## config.mk

```make
export PLATFORM = ihp-sg13g2
export DESIGN_NAME = controlador_botoes_flat
export DESIGN_NICKNAME = d
export VERILOG_FILES = /design/src/rtl/controlador_botoes_pkg.sv /design/src/rtl/controlador_botoes_if.sv /design/src/rtl/controlador_botoes_debouncer.sv /design/src/rtl/controlador_botoes.sv /design/src/flat_wrapper.sv
export SDC_FILE = /design/constraint.sdc
export NUM_CORES = 1
export LEC_CHECK = 0
export BUFFER_PORTS_ARGS = -buffer_cell sg13g2_buf_2
export CAP_MARGIN = 20
export CELL_PAD_IN_SITES_DETAIL_PLACEMENT = 1
export CELL_PAD_IN_SITES_GLOBAL_PLACEMENT = 2
export CORE_AREA = 25 25 149 152
export DETAILED_ROUTE_END_ITERATION = 10
export DIE_AREA = 0 0 174 177
export GPL_TIMING_DRIVEN = 0
export HOLD_SLACK_MARGIN = 0.06
export MAX_ROUTING_LAYER = Metal4
export PLACE_DENSITY_LB_ADDON = 0.1
export SETUP_SLACK_MARGIN = 0.4
export SLEW_MARGIN = 0
export SYNTH_ARGS = -nofsm -noshare
export SYNTH_HDL_FRONTEND = slang
export SYNTH_SLANG_ARGS = --single-unit
```

## constraint.sdc

```tcl
create_clock -name clk -period 2.95 [get_ports clk]
set_input_delay 0.59 -clock clk [delete_from_list [all_inputs] [get_ports clk]]
set_output_delay 0.59 -clock clk [all_outputs]
set_load 0.01 [all_outputs]
```

## src/rtl/controlador_botoes_pkg.sv

```systemverilog
`default_nettype none
// ============================================================================
// controlador_botoes_pkg : command codes, FSM states and a saturating helper
// Rev 1.0
// ============================================================================
package controlador_botoes_pkg;

  localparam logic [1:0] CMD_NENHUM = 2'b00;
  localparam logic [1:0] CMD_COMER  = 2'b01;
  localparam logic [1:0] CMD_DORMIR = 2'b10;
  localparam logic [1:0] CMD_AULA   = 2'b11;

  typedef enum logic [1:0] {
    IDLE         = 2'b00,
    ESPERA_COMBO = 2'b01,
    SEGURANDO    = 2'b10
  } estado_t;

  function automatic logic [15:0] sat_inc16(input logic [15:0] v);
    return (v == 16'hFFFF) ? v : v + 16'd1;
  endfunction

endpackage
`default_nettype wire

```

## src/rtl/controlador_botoes_if.sv

```systemverilog
`default_nettype none
// ============================================================================
// controlador_botoes_if : raw button inputs and command outputs
// Rev 1.0
// ============================================================================
interface controlador_botoes_if;
  logic       b1_raw;
  logic       b2_raw;
  logic       cmd_valid;
  logic [1:0] cmd;
  logic       busy;

  modport master (output b1_raw, output b2_raw,
                  input cmd_valid, input cmd, input busy);
  modport slave  (input b1_raw, input b2_raw,
                  output cmd_valid, output cmd, output busy);
endinterface
`default_nettype wire

```

## src/rtl/controlador_botoes_debouncer.sv

```systemverilog
`default_nettype none
// ============================================================================
// debouncer_botao : per-button stability debouncer with press strobe output
// Optional 2-flop input synchronizer under macro BTN_SYNC_EN.   Rev 1.0
// ============================================================================
module debouncer_botao
  import controlador_botoes_pkg::*;
#(
  parameter logic [15:0] DEBOUNCE_CYCLES = 16'd50000
) (
  input  logic clk,
  input  logic rst,
  input  logic raw_i,
  output logic level_o,
  output logic press_o
);

  logic raw_s;

`ifdef BTN_SYNC_EN
  logic [1:0] sync_q;
  always_ff @(posedge clk) begin
    if (rst) sync_q <= 2'b00;
    else     sync_q <= {sync_q[0], raw_i};
  end
  assign raw_s = sync_q[1];
`else
  assign raw_s = raw_i;
`endif

  logic [15:0] cnt_q, cnt_d;
  logic        level_q, level_d;
  logic        prev_q;

  // Counter runs only while raw disagrees with the accepted level.
  always_comb begin
    cnt_d   = 16'd0;
    level_d = level_q;
    if (raw_s != level_q) begin
      cnt_d = sat_inc16(cnt_q);
      if (cnt_d >= DEBOUNCE_CYCLES) begin
        level_d = raw_s;
        cnt_d   = 16'd0;
      end
    end
  end

  always_ff @(posedge clk) begin
    if (rst) begin
      cnt_q   <= 16'd0;
      level_q <= 1'b0;
      prev_q  <= 1'b0;
    end else begin
      cnt_q   <= cnt_d;
      level_q <= level_d;
      prev_q  <= level_q;
    end
  end

  assign level_o = level_q;
  assign press_o = level_q & ~prev_q;

endmodule
`default_nettype wire

```

## src/rtl/controlador_botoes.sv

```systemverilog
`default_nettype none
// ============================================================================
// controlador_botoes : two-button debounce + single/combo command decoder
// Macro BTN_SYNC_EN adds input synchronizers inside the debouncers. Rev 1.0
// ============================================================================
module controlador_botoes
  import controlador_botoes_pkg::*;
#(
  parameter logic [15:0] DEBOUNCE_CYCLES = 16'd50000,
  parameter logic [15:0] COMBO_WINDOW    = 16'd25000
) (
  input  logic                 clk,
  input  logic                 rst,
  controlador_botoes_if.slave  bus
);

  logic lvl1, lvl2, prs1, prs2;

  debouncer_botao #(.DEBOUNCE_CYCLES(DEBOUNCE_CYCLES)) u_deb_b1 (
    .clk(clk), .rst(rst), .raw_i(bus.b1_raw), .level_o(lvl1), .press_o(prs1)
  );

  debouncer_botao #(.DEBOUNCE_CYCLES(DEBOUNCE_CYCLES)) u_deb_b2 (
    .clk(clk), .rst(rst), .raw_i(bus.b2_raw), .level_o(lvl2), .press_o(prs2)
  );

  estado_t     state_q, state_d;
  logic        btn_q, btn_d;       // 0 = b1 recorded, 1 = b2 recorded
  logic [15:0] win_q, win_d;
  logic        valid_q, valid_d;
  logic [1:0]  cmd_q, cmd_d;

  logic       other_press, rec_level;
  logic [1:0] single_cmd;

  assign other_press = btn_q ? prs1 : prs2;
  assign rec_level   = btn_q ? lvl2 : lvl1;
  assign single_cmd  = btn_q ? CMD_DORMIR : CMD_COMER;

  always_comb begin
    state_d = state_q;
    btn_d   = btn_q;
    win_d   = win_q;
    valid_d = 1'b0;
    cmd_d   = cmd_q;
    case (state_q)
      IDLE: begin
        if (prs1 && prs2) begin
          valid_d = 1'b1;
          cmd_d   = CMD_AULA;
          state_d = SEGURANDO;
        end else if (prs1 || prs2) begin
          btn_d   = prs2;
          win_d   = 16'd0;
          state_d = ESPERA_COMBO;
        end
      end
      ESPERA_COMBO: begin
        win_d = sat_inc16(win_q);
        // Combo beats both release and expiry when they coincide.
        if (other_press && (win_q < COMBO_WINDOW)) begin
          valid_d = 1'b1;
          cmd_d   = CMD_AULA;
          state_d = SEGURANDO;
        end else if (!rec_level || (win_d >= COMBO_WINDOW)) begin
          valid_d = 1'b1;
          cmd_d   = single_cmd;
          state_d = SEGURANDO;
        end
      end
      SEGURANDO: begin
        if (!lvl1 && !lvl2) state_d = IDLE;
      end
      default: state_d = IDLE;
    endcase
  end

  always_ff @(posedge clk) begin
    if (rst) begin
      state_q <= IDLE;
      btn_q   <= 1'b0;
      win_q   <= 16'd0;
      valid_q <= 1'b0;
      cmd_q   <= CMD_NENHUM;
    end else begin
      state_q <= state_d;
      btn_q   <= btn_d;
      win_q   <= win_d;
      valid_q <= valid_d;
      cmd_q   <= cmd_d;
    end
  end

  assign bus.cmd_valid = valid_q;
  assign bus.cmd       = cmd_q;
  assign bus.busy      = (state_q != IDLE);

endmodule
`default_nettype wire

```

## src/flat_wrapper.sv

```systemverilog
// flat-port wrapper written by rule: the top's interface ports become plain ports
module controlador_botoes_flat import controlador_botoes_pkg::*;
#(
  parameter logic [15:0] DEBOUNCE_CYCLES = 16'd50000,
  parameter logic [15:0] COMBO_WINDOW    = 16'd25000
)
  (clk, rst, bus_b1_raw, bus_b2_raw, bus_cmd_valid, bus_cmd, bus_busy);
  controlador_botoes_if bus_i ();
  input  logic clk;
  input  logic rst;
  input wire logic [$bits(bus_i.b1_raw)-1:0] bus_b1_raw;
  input wire logic [$bits(bus_i.b2_raw)-1:0] bus_b2_raw;
  output wire logic [$bits(bus_i.cmd_valid)-1:0] bus_cmd_valid;
  output wire logic [$bits(bus_i.cmd)-1:0] bus_cmd;
  output wire logic [$bits(bus_i.busy)-1:0] bus_busy;
  assign bus_i.b1_raw = bus_b1_raw;
  assign bus_i.b2_raw = bus_b2_raw;
  assign bus_cmd_valid = bus_i.cmd_valid;
  assign bus_cmd = bus_i.cmd;
  assign bus_busy = bus_i.busy;
  controlador_botoes #(.DEBOUNCE_CYCLES(DEBOUNCE_CYCLES), .COMBO_WINDOW(COMBO_WINDOW)) u_core (.clk(clk), .rst(rst), .bus(bus_i));
endmodule
```

# Word level (Yosys, flattened, before mapping)
# Cells that the tools add are included.
# Widths: inputs -> output; s select.
# totals
reg_bits	58
inputBits	4
out_inout_bits	4
word_cells	80
# op_classes
add_sub_neg	3
order_cmp	4
eq_ne	13
n_mux	23
n_bitwise	7
reduce_logical	19
# op_table
op	count
$mux 16	5
$add 16x1->16 const B	3
$eq 16x16->1 const B	3
$ge 16x16->1 const B	2
$pmux 16 s2	1
$mux 2	9
$ge 16x15->1 const B	1
$lt 16x15->1 const B	1
$reduce_and 3->1	4
$ne 2x1->1 const B	3
$ne 3x1->1 const B	2
$pmux 2 s3	1
$reduce_or 3->1	2
$mux 1	5
$not 1->1	5
$pmux 2 s2	1
$reduce_and 2->1	2
$reduce_bool 2->1	2
$logic_and 1x1->1	3
$logic_not 1->1	3
$and 1x1->1	2
$eq 2x1->1 const B	1
$eq 2x2->1 const B	1
$logic_not 2->1	1
4 further kinds	6

# Longest topological paths before layout
# Gate-level depths: netlist of the first run.
# depth
word_depth	7
ltp_mapped	8
mapped_depth_nobuf	6

# Modules after synthesis
# A second synthesis of the first run with hierarchy kept.
# unflattened
cells_unflattened	378
area_unflattened_um2	5985.5
# by_module_without_submodules
mod	n_inst	cells_per_inst	area_per_inst_um2	seq_area_each_um2
debouncer_botao	2	94	1676.5	881.8
controlador_botoes	1	190	2632.5	1077.8

# Worst setup path before layout of the first run
# OpenSTA, ideal clock, no wires.
# synth_timing
path_kind	flip-flop to flip-flop
startpoint	register u_core.win_q[6]
endpoint	register u_core.win_q[10]
t_arrival_ns	1.224
required_time_ns	2.827
path_slack_ns	1.603
stages_incl_launch_ff	7
path_buffers	1
synth_period_minus_slack_ns	1.347
path_cell_list	dfrbpq_1 -> nand4_1 -> nor4_2 -> and4_2 -> buf_8 -> o21ai_1 -> a21oi_1
# synth_between
elab_chain_cells	3
elab_cells_between_ends	4
classes_between	1 x add/sub; 1 x eq/ne; 2 x mux
# synth_rtl
item	line	rtl
start, declared	controlador_botoes.sv:29	logic [15:0] win_q, win_d;
start signal, assigned	controlador_botoes.sv:88	win_q <= win_d;
$add 16x1->16 / $eq 16x16->1 (equally long branches)	controlador_botoes_pkg.sv:20	return (v == 16'hFFFF) ? v : v + 16'd1;
$mux 16 *	controlador_botoes_pkg.sv:20	
$pmux 16 s2 *	controlador_botoes.sv:46	case (state_q)
# Mark *: on every way between the ends. The rest lies on a longest branch, timed or not.
# A chain may end at the register's enable or synchronous reset.

# Worst setup path after layout of the first run
# layout_timing
startpoint	register u_core.win_q[0]
endpoint	register u_core.win_q[3]
# Same word-level chain as after synthesis.

==> metrics.txt, run 1 <==
CTS tree=built; clk slew on worst S/H paths=0.03 ns; max-fanout violation count=1; fin crit period=1.89 ns; Multi-input gate area=2890 um^2; Reg area=2840 um^2; post-CTS repair timing setup buffer count=0; # clock sinks=58; combinational share of power=0.015; pin count of the biggest net entering global routing=17; yosys warns=1; Worst Hold Class=reg2reg; drt initial violations=150; final setup vio count=0; Worst path max stage delay=0.38 ns; Worst Skew=0.0128 ns; deepest clock path buffer count=2; Avg Cell Area, Syn=15.7 um^2; CP max-delay cell=nand4_1; Layout area overhead=16.7%; Synth Register Bits=58; post-synth top area share=0.473; DR DRC count=0; Critical Path RT=3.15 ns; RSZ-0062 raised after global routing=no; first-pass GRT wire length=18.7 mm; status=finished, violations left; fillers=1096; Die ar.=30800 um^2; IO buf count=6; core box area=15400 um^2; critical path cell sequence=nand4_1 > nor4_2 > and4_2 > buf_8 > buf_1 > o21ai_1 > a21oi_1; critical path class=reg2reg; Boundary Pins=8; half-perimeter wire length after placement=8.29 mm; post-CTS resize count=0; initial core utilization=0.391; Worst IR Drop VDD=0.00194 V; failing checks=max-fanout violations; number of global-route vias before repair=3064; top cells by area, synth=dfrbpq_1 47%, a21oi_1 9.1%, o21ai_1 5.9%; drt total wl=11.1 mm; Die Ht=177 um; internal power=1.49 mW; Clock power frac=0.375; crit end category=register; total CTS buffers=17; FMAX=530 MHz; Worst-Margin Slew=0.398 ns; sequential share of power=0.610; Total GRT Usage=0.0723; fin. max-slew vios=0; Slew HR=0.841; placed cells=461; Antenna Violating Nets Remaining=0; RePlAce Congestion=0.516; via count=2822; Well Taps=0; initial antenna violation count=0; power per cell area=250 nW/um^2; DRT Pass-1 Iters=4; crit start category=register; Layout Nets=484; Final Cycle Share=0.639; Net Switching=265 uW; layout cell share with drive strength beyond 1=0.0785; cell taking the most area after synthesis=dfrbpq_1; Post-Layout Cell Count=484; max-cap viol count=0; Netlist cell types=35; vias per cell=5.83; total grt overflow=0; CTS H-tree depth=4; Lkg Pwr=504 nW; diode count=0; final hold vios=0; Worst-Skew Late Latency=0.34 ns; CTS root buf=buf_4; sequential area share after synthesis=0.473; hold_buf cts=0; post-synthesis cell count=383; Die W=174 um; sw frac=0.151; Rows=33; setup TNS=0 ns; Synth Cell Area=6010 um^2; Worst Path Arrival=2.08 ns; worst-path maximum fanout=8; wire per inst=23.0 um
==> power by group through the flow <==
stage	clock network [mW]	registers (mW)	logic [mW]
final	0.658	1.07	0.0268
after global routing	0.713	1.07	0.0315
after CTS	0.678	1.07	0.0265
after detailed placement	0	1.08	0.0264
after global placement	0	1.08	0.0245
after floorplan	0	1.08	0.0185
==> cells in the final DEF, fill, tap and decap left out, drive strengths merged, types with 8 or more instances in the layout <==
master / synthesis / layout
inv: 12 / 18
nor2: 35 / 35
nand2: 22 / 22
a21o: 8 / 8
nand4: 9 / 9
nand2b: 14 / 14
nand3: 19 / 19
buf: 18 / 56
dfrbpq: 58 / 58
a21oi: 60 / 60
nor3: 15 / 15
tiehi: 1 / 58
o21ai: 39 / 39
xnor2: 15 / 15
nor2b: 11 / 11
==> per-stage QoR <==
stage / worst slack [ns] / total power [mW] / cell area [um^2] / utilization / hold WS [ns]
after floorplan: 1.60 / 1.10 / 6420 / - / 0.263
after detailed placement: 1.07 / 1.11 / 6590 / 0.428 / 0.284
after global placement: 1.30 / 1.10 / 6480 / 0.421 / 0.273
after CTS: 1.05 / 1.77 / 7010 / 0.456 / 0.297
after global routing: 0.844 / 1.81 / 7010 / 0.456 / 0.311
final: 1.06 / 1.75 / 7010 / 0.456 / 0.291
==> worst max-delay path: cells and delay by family, from the launching register on <==
kind / cells / cell delay [ns]
simple gates: 3 / 1.03
buf+inv: 2 / 0.28
flops: 1 / 0.26
compound gates: 2 / 0.19
==> layout make-up <==
type                            instances  area share
Inverter                               12     0.00932
Sequential cell                        58       0.405
Timing Repair Buffer                   21      0.0233
Multi-Input combinational cell        294       0.413
Clock buffer                           17      0.0559
Tie cell                               58      0.0600
Buffer                                 18      0.0287
Clock inverter                          6     0.00466
==> cell families (layout without fill, tap and decap cells) <==
kind of cell / Yosys count / in the layout / share of synthesized area
DFF: 58 / 58 / 0.473
and+or+nand+nor: 155 / 155 / 0.236
AOI/OAI and AO/OA: 111 / 111 / 0.174
xor gates and xnor gates: 21 / 21 / 0.0507
buffers and inverters: 30 / 74 / 0.0444
other: 1 / 58 / 0.00121
muxes: 7 / 7 / 0.0211
==> Yosys cell counts, drive strengths merged <==
cell type	n
dfrbpq	58
xor2	6
o21ai	39
nor2b	11
tiehi	1
buf	18
or3	4
a21oi	60
nand2	22
nand3b	2
nor3	15
inv	12
nand2b	14
nor4	7
and3	1
nand3	19
or4	2
mux2	7
and2	7
nor2	35
a21o	8
and4	5
xnor2	15
or2	2
a221oi	1
a22oi	3
nand4	9
==> metal layers <==
metal,routed length [um],vias up,GRT usage,share of wire
Metal2,6600,1269,0.142,0.59
Metal1,-,1538,-,-
Metal5,0,-,-,0
Metal3,4400,15,0.0744,0.40
Metal4,111,0,0,0.010
==> flip-flops by register name, summed over array words and instances (netlist names) <==
register / count
u_core.u_deb_b1.level_o: 1
u_core.u_deb_b2.cnt_q: 16
u_core.bus.cmd_valid: 1
u_core.bus.cmd: 2
u_core.win_q: 16
u_core.u_deb_b1.prev_q: 1
u_core.u_deb_b2.prev_q: 1
u_core.u_deb_b1.cnt_q: 16
u_core.u_deb_b2.level_o: 1
u_core.btn_q: 1
u_core.state_q: 2
==> path summary, 6_finish.rpt <==
kind                             from                  endpoint  slack [ns]  cells after the start
max reg2reg           u_core.win_q[0]           u_core.win_q[3]        1.06                      7
min reg2reg  u_core.u_deb_b1.cnt_q[9]  u_core.u_deb_b1.cnt_q[9]        0.29                      2
max                   u_core.win_q[0]           u_core.win_q[3]        1.06                      7
min          u_core.u_deb_b1.cnt_q[9]  u_core.u_deb_b1.cnt_q[9]        0.29                      2
Note: power is estimated with default switching activity, not from simulation.
==> run 2: changes to the inputs <==
==> constraint.sdc (replaced) <==
create_clock -name clk -period 1.95 [get_ports clk]
set_input_delay 0.39 -clock clk [delete_from_list [all_inputs] [get_ports clk]]
set_output_delay 0.39 -clock clk [all_outputs]
set_load 0.01 [all_outputs]
==> run 2 against run 1 <==
Effect of this change:
- the flow still finishes with violations (max-fanout violations)
- register-to-register slack lost 0.58 ns
- global-route usage grew 0.15 points
- highest routed layer unchanged
- combinational power grew 59%
- total power grew 51%
- first-iteration DRC count grew 11%
- via count grew 3.5%
==> metrics.txt, run 2 (synthesis gave the netlist of run 1 again) <==
status=finished, violations left; failing checks=max-fanout violations; Layout Nets=516 (+6.6%); R2R Setup Slk=0.49 ns (-0.58 ns); IO buf count=6 (unchanged); max-fanout violation count=1 (unchanged); Worst Path Arrival=1.67 ns (-0.41 ns); RSZ-0062 raised after global routing=no; fin. max-slew vios=0 (unchanged); crit end category=register; HP Start=bus_b1_raw; Worst path max stage delay=0.25 ns (-0.13 ns); CP max-delay cell=or4_2; critical path's top delay family=simple AND/OR/NAND/NOR gates; Die ar.=30800 um^2 (unchanged); critical path class=reg2reg; total CTS buffers=17 (unchanged); Boundary Pins=8 (unchanged); Worst-Skew Late Latency=0.34 ns (about the same); vias per cell=5.66 (-2.9%); CTS H-tree depth=4 (unchanged); hold worst-path end=u_core.u_deb_b1.level_o; Worst Hold Class=in2reg; Worst-Margin Slew=0.274 ns (-0.124 ns); setup ws final=0.488 ns (-0.576 ns); reg2reg path depth=9 (+2); Place WS=0.0691 ns (-1.00 ns); RePlAce Congestion=0.516 (unchanged); Antenna Violating Nets Remaining=0 (unchanged); CP dominant cell by count=buf_2; Layout area overhead=22.1%; Die W=174 um (unchanged); Final Cycle Share=0.750 (+0.110); Total GRT Usage=0.0738 (+0.00154); core box area=15400 um^2 (unchanged); worst-path maximum fanout=5 (-3); combinational share of power=0.016 (about the same); Slew HR=0.891 (+0.0495); FF-to-FF End=u_core.bus.cmd[1]; drt total wl=11.6 mm (+4.0%); Rows=33 (unchanged); top flop regs=u_core.u_deb_b1.cnt_q (16), u_core.u_deb_b2.cnt_q (16), u_core.win_q (16); Well Taps=0 (unchanged); CTS tree=built; layout cell share with drive strength beyond 1=0.138 (+0.0591); final setup vio count=0 (unchanged); initial antenna violation count=0 (unchanged); most common cell after layout, fill and taps aside=a21oi_1; hold_buf cts=0 (unchanged); DRT Pass-1 Iters=4 (unchanged); CTS root buf=buf_4; setup TNS=0 ns (unchanged); cell depth of the worst hold path=3 (+1); via count=2922 (+3.5%); drt initial violations=166 (+11%); internal power=2.25 mW (+52%); sw frac=0.150 (-0.00112); power per cell area=361 nW/um^2 (+45%); Net Switching=398 uW (+50%); # clock sinks=58 (unchanged); pin count of the biggest net entering global routing=17 (unchanged); total grt overflow=0 (unchanged); Die Ht=177 um (unchanged); half-perimeter wire length after placement=8.29 mm (unchanged); diode count=0 (unchanged); fillers=1087 (-0.82%); reg-to-reg startpoint=u_core.win_q[7]; fin crit period=1.46 ns (-0.424 ns); crit path buf inv count=3 (+1); Critical Path RT=2.16 ns (-0.99 ns); critical path cell sequence=nand4_1 > buf_2 > or4_2 > a221oi_1 > buf_2 > buf_1 > nor4_1 > nor2_1 > a22oi_1; wire per inst=22.4 um (-2.5%); initial core utilization=0.391 (unchanged); final hold vios=0 (unchanged); crit start category=register; FMAX=684 MHz (+29%); deepest clock path buffer count=2 (unchanged); commonest cells after routing, fill and taps aside=60 x a21oi_1, 58 x tiehi, 47 x dfrbpq_1, 39 x o21ai_1, 38 x buf_1; Lkg Pwr=485 nW (-3.8%); first-pass GRT wire length=19.1 mm (+2.1%); Worst Skew=0.0113 ns (-0.00155 ns); number of global-route vias before repair=3139 (+2.4%); sequential share of power=0.610 (about the same); Clock power frac=0.374 (about the same); max-cap viol count=0 (unchanged); Multi-input gate area=2920 um^2 (+0.82%); DR DRC count=0 (unchanged); Worst IR Drop VDD=0.00379 V (+95%); Reg area=2860 um^2 (+0.70%); clk slew on worst S/H paths=0.03 ns (about the same)
-- run 2: cell count changes in the layout (fill, tap and decap cells not counted), sizes merged --
cell / change
buf: +32
-- run 2: worst max path at each step --
stage | start | end | slack (ns) | cells past startpoint
floorplan | u_core.win_q[6] | u_core.win_q[10] | 0.60 | 6
global placement | u_core.win_q[0] | u_core.win_q[3] | 0.30 | 6
detailed placement | u_core.win_q[0] | u_core.win_q[4] | 0.07 | 7
CTS | u_core.u_deb_b1.cnt_q[0] | u_core.u_deb_b1.cnt_q[5] | 0.41 | 7
global route | u_core.u_deb_b1.cnt_q[1] | u_core.u_deb_b1.cnt_q[13] | 0.39 | 7
finish | u_core.win_q[7] | u_core.bus.cmd[1] | 0.49 | 9
-- run 2: layout make-up --
cell class	count	share of cell area
Inverter	12	0.00890
Buffer	18	0.0287
Sequential cell	58	0.390
Timing Repair Buffer	53	0.0598
Clock buffer	17	0.0534
Tie cell	58	0.0574
Multi-Input combinational cell	294	0.398
Clock inverter	6	0.00445
-- run 2: worst reg2reg max path, delay by kind of cell, from the launching register on --
kind / cells / stage delay (ns)
buffers and inverters: 3 / 0.33
and+or+nand+nor: 4 / 0.58
AOI/OAI and AO/OA: 2 / 0.21
DFF: 1 / 0.22
-- run 2: repair_timing --
item                                   in CTS  in global routing
setup buffers                              15                 17
gates resized for setup                     4                 29
cloned                                      0                  0
pin swaps                                   8                 12
setup endpoints to repair                  29                 39
endpoints found under the hold margin       0                  0
-- run 2: power groups by stage --
| stage | logic (mW) | clock network [mW] | registers [mW] |
|---|---|---|---|
| after global placement | 0.0370 | 0 | 1.63 |
| after global routing | 0.0495 | 1.08 | 1.62 |
| after floorplan | 0.0279 | 0 | 1.63 |
| final | 0.0426 | 0.991 | 1.62 |
| after detailed placement | 0.0399 | 0 | 1.63 |
| after CTS | 0.0403 | 1.03 | 1.62 |
-- run 2: routing by layer --
layer | routed length, um | part of all wire | global-route usage
Metal4 | 136 | 0.012 | 0
Metal2 | 6960 | 0.60 | 0.146
Metal5 | 0 | 0 | -
Metal3 | 4460 | 0.39 | 0.0753
-- run 2: through the flow --
step,power (mW),instance area [um^2],hold WS (ns),std cells,utilization
after global routing,2.74,7340,0.259,516,0.477
after detailed placement,1.67,6590,0.284,461,0.428
after CTS,2.68,7130,0.247,499,0.463
after global placement,1.67,6480,0.273,446,0.421
final,2.65,7340,0.259,516,0.477
after floorplan,1.66,6420,0.263,440,-
==> run 3: changes to the inputs <==
==> constraint.sdc (replaced) <==
create_clock -name clk -period 1.4 [get_ports clk]
set_input_delay 0.28 -clock clk [delete_from_list [all_inputs] [get_ports clk]]
set_output_delay 0.28 -clock clk [all_outputs]
set_load 0.01 [all_outputs]
==> run 3 against run 2 <==
Effect of this change:
- the run still ends with max-fanout violations unresolved
- flip-flop and latch count unchanged
- clock skew down 0.0015 ns
- setup slack worse by 0.44 ns
- clock-buffer cell count up 9
- combinational power up 140%
- fmax up 7.8%
- sequential share of layout area down 5.1 points
- die area unchanged
- critical path depth down 1
- cell count up 12%
==> metrics.txt, run 3 (synthesis gave the netlist of run 1 again) <==
status=finished, violations left; failing checks=max-fanout violations; fin crit period=1.36 ns (-0.105 ns); max-fanout violation count=1 (unchanged); Boundary Pins=8 (unchanged); Rows=33 (unchanged); RePlAce Congestion=0.522 (+1.1%); placed cells=461 (unchanged); Layout Nets=569 (+10%); half-perimeter wire length after placement=8.24 mm (-0.60%); Die ar.=30800 um^2 (unchanged); Worst-Margin Slew=0.335 ns (+0.0612 ns); RSZ-0062 raised after global routing=yes; drt total wl=12.9 mm (+12%); CTS root buf=buf_4; hold_buf cts=0 (unchanged); IO buf count=6 (unchanged); drt initial violations=183 (+10%); placed cell area=6850 um^2 (+4.1%); total CTS buffers=17 (unchanged); Final Power=3.85 mW (+45%); Final Cycle Share=0.969 (+0.219); R2R Setup Slk=0.04 ns (-0.44 ns); Place WS=-0.425 ns (-0.494 ns); Well Taps=0 (unchanged); Slew HR=0.866 (-0.0244); pin count of the biggest net entering global routing=17 (unchanged); fin. max-slew vios=0 (unchanged); Total GRT Usage=0.0801 (+0.00625); number of global-route vias before repair=3336 (+6.3%); critical path cell sequence=nand4_1 > buf_2 > or4_2 > a221oi_1 > buf_1 > nor4_2 > nor2b_1 > a22oi_1; Die W=174 um (unchanged); crit start category=register; critical path class=reg2reg; clk slew on worst S/H paths=0.04 ns (about the same); Worst path max stage delay=0.25 ns (about the same); Post-Layout Cell Count=578 (+12%); first-pass GRT wire length=20.6 mm (+7.5%); most common cell after layout, fill and taps aside=buf_1; CTS H-tree depth=4 (unchanged); worst-path maximum fanout=4 (-1); CP max-delay cell=or4_2; Worst-Skew Late Latency=0.34 ns (about the same); max-cap viol count=0 (unchanged); diode count=0 (unchanged); total grt overflow=0 (unchanged); Layout area overhead=41.8%; layout cell share with drive strength beyond 1=0.265 (+0.127); wire per inst=22.3 um (-0.24%); via count=3239 (+11%); setup ws final=0.0429 ns (-0.445 ns); Worst Path Arrival=1.57 ns (-0.10 ns); commonest cells after routing, fill and taps aside=81 x buf_1, 58 x tiehi, 39 x o21ai_1, 32 x dfrbpq_1; # clock sinks=58 (unchanged); vias per cell=5.60 (-1.0%); power per cell area=452 nW/um^2 (+25%); final instance area=8520 um^2 (+16%); initial antenna violation count=0 (unchanged); Lkg Pwr=424 nW (-13%); DR DRC count=0 (unchanged); final setup vio count=0 (unchanged); crit end category=register; top flop regs=u_core.u_deb_b1.cnt_q (16), u_core.u_deb_b2.cnt_q (16), u_core.win_q (16); Die Ht=177 um (unchanged); CTS tree=built; deepest clock path buffer count=2 (unchanged); final hold vios=0 (unchanged); DRT Pass-1 Iters=4 (unchanged); Antenna Violating Nets Remaining=0 (unchanged); initial core utilization=0.391 (unchanged); Critical Path RT=1.61 ns (-0.55 ns); FMAX=737 MHz (+7.8%); Worst Hold Class=in2reg; Worst Skew=0.00975 ns (-0.00155 ns); core box area=15400 um^2 (unchanged); Worst IR Drop VDD=0.00735 V (+94%)
-- run 3: cell count changes in the layout (fill, tap and decap cells not counted), moves of 5 or more --
cell / delta
buf_1: +43
a21oi_1: -29
a21oi_2: +29
dfrbpq_1: -15
dfrbpq_2: +15
buf_8: +14
nor2_1: -7
nor2_2: +7
buf_16: +6
nor3_1: -5
nor3_2: +5
-- run 3: power by group --
part           switching (mW)  internal, mW
sequential            0.00360          2.25
combinational          0.0562        0.0481
clock                   0.546         0.945
total                   0.606          3.24
-- run 3: stage by stage --
step / util / setup TNS (ns) / hold slack [ns]
finish: 0.554 / 0 / 0.101
global route: 0.554 / -0.371 / 0.0666
CTS: 0.535 / 0 / 0.0966
global placement: 0.438 / -2.83 / 0.279
floorplan: - / 0 / 0.269
detailed placement: 0.445 / -7.87 / 0.294
-- run 3: what timing repair did --
action / 4_1_cts / 5_1_grt
endpoints found under the setup margin: 55 / 56
gates cloned: 0 / 0
gates resized for setup: 68 / 24
pin swaps: 29 / 23
hold endpoints to repair: 0 / 0
setup buffers: 61 / 24
-- run 3: worst paths after layout --
kind / endpoint / cells after the start / startpoint
worst max-delay path: u_core.bus.cmd[0] / 8 / u_core.win_q[2]
worst min-delay path: u_core.win_q[13] / 2 / rst
worst max register to register: u_core.bus.cmd[0] / 8 / u_core.win_q[2]
worst min register to register: u_core.u_deb_b1.cnt_q[15] / 2 / u_core.u_deb_b1.cnt_q[15]
-- run 3: area by class of cell --
cell class / instances / area (um^2)
fill: 1053 / 6870
timing repair buffer: 106 / 1160
buffer: 18 / 325
sequential: 58 / 2890
clock buffer: 26 / 457
tie: 58 / 421
inverter: 12 / 65.3
clock inverter: 6 / 32.7
multi-input combinational: 294 / 3170
-- run 3: routing by layer --
metal / wire length [um] / global-route usage
Metal5: 0 / -
Metal4: 301 / 0
Metal3: 4790 / 0.0798
Metal2: 7820 / 0.160
-- run 3: worst max-delay path, delay by kind of cell (launching register included) --
| family | cells | cell delay, ns |
|---|---|---|
| AND/OR/NAND/NOR | 4 | 0.52 |
| buffers and inverters | 2 | 0.26 |
| AO/OA/AOI/OAI | 2 | 0.26 |
| flip-flops | 1 | 0.19 |
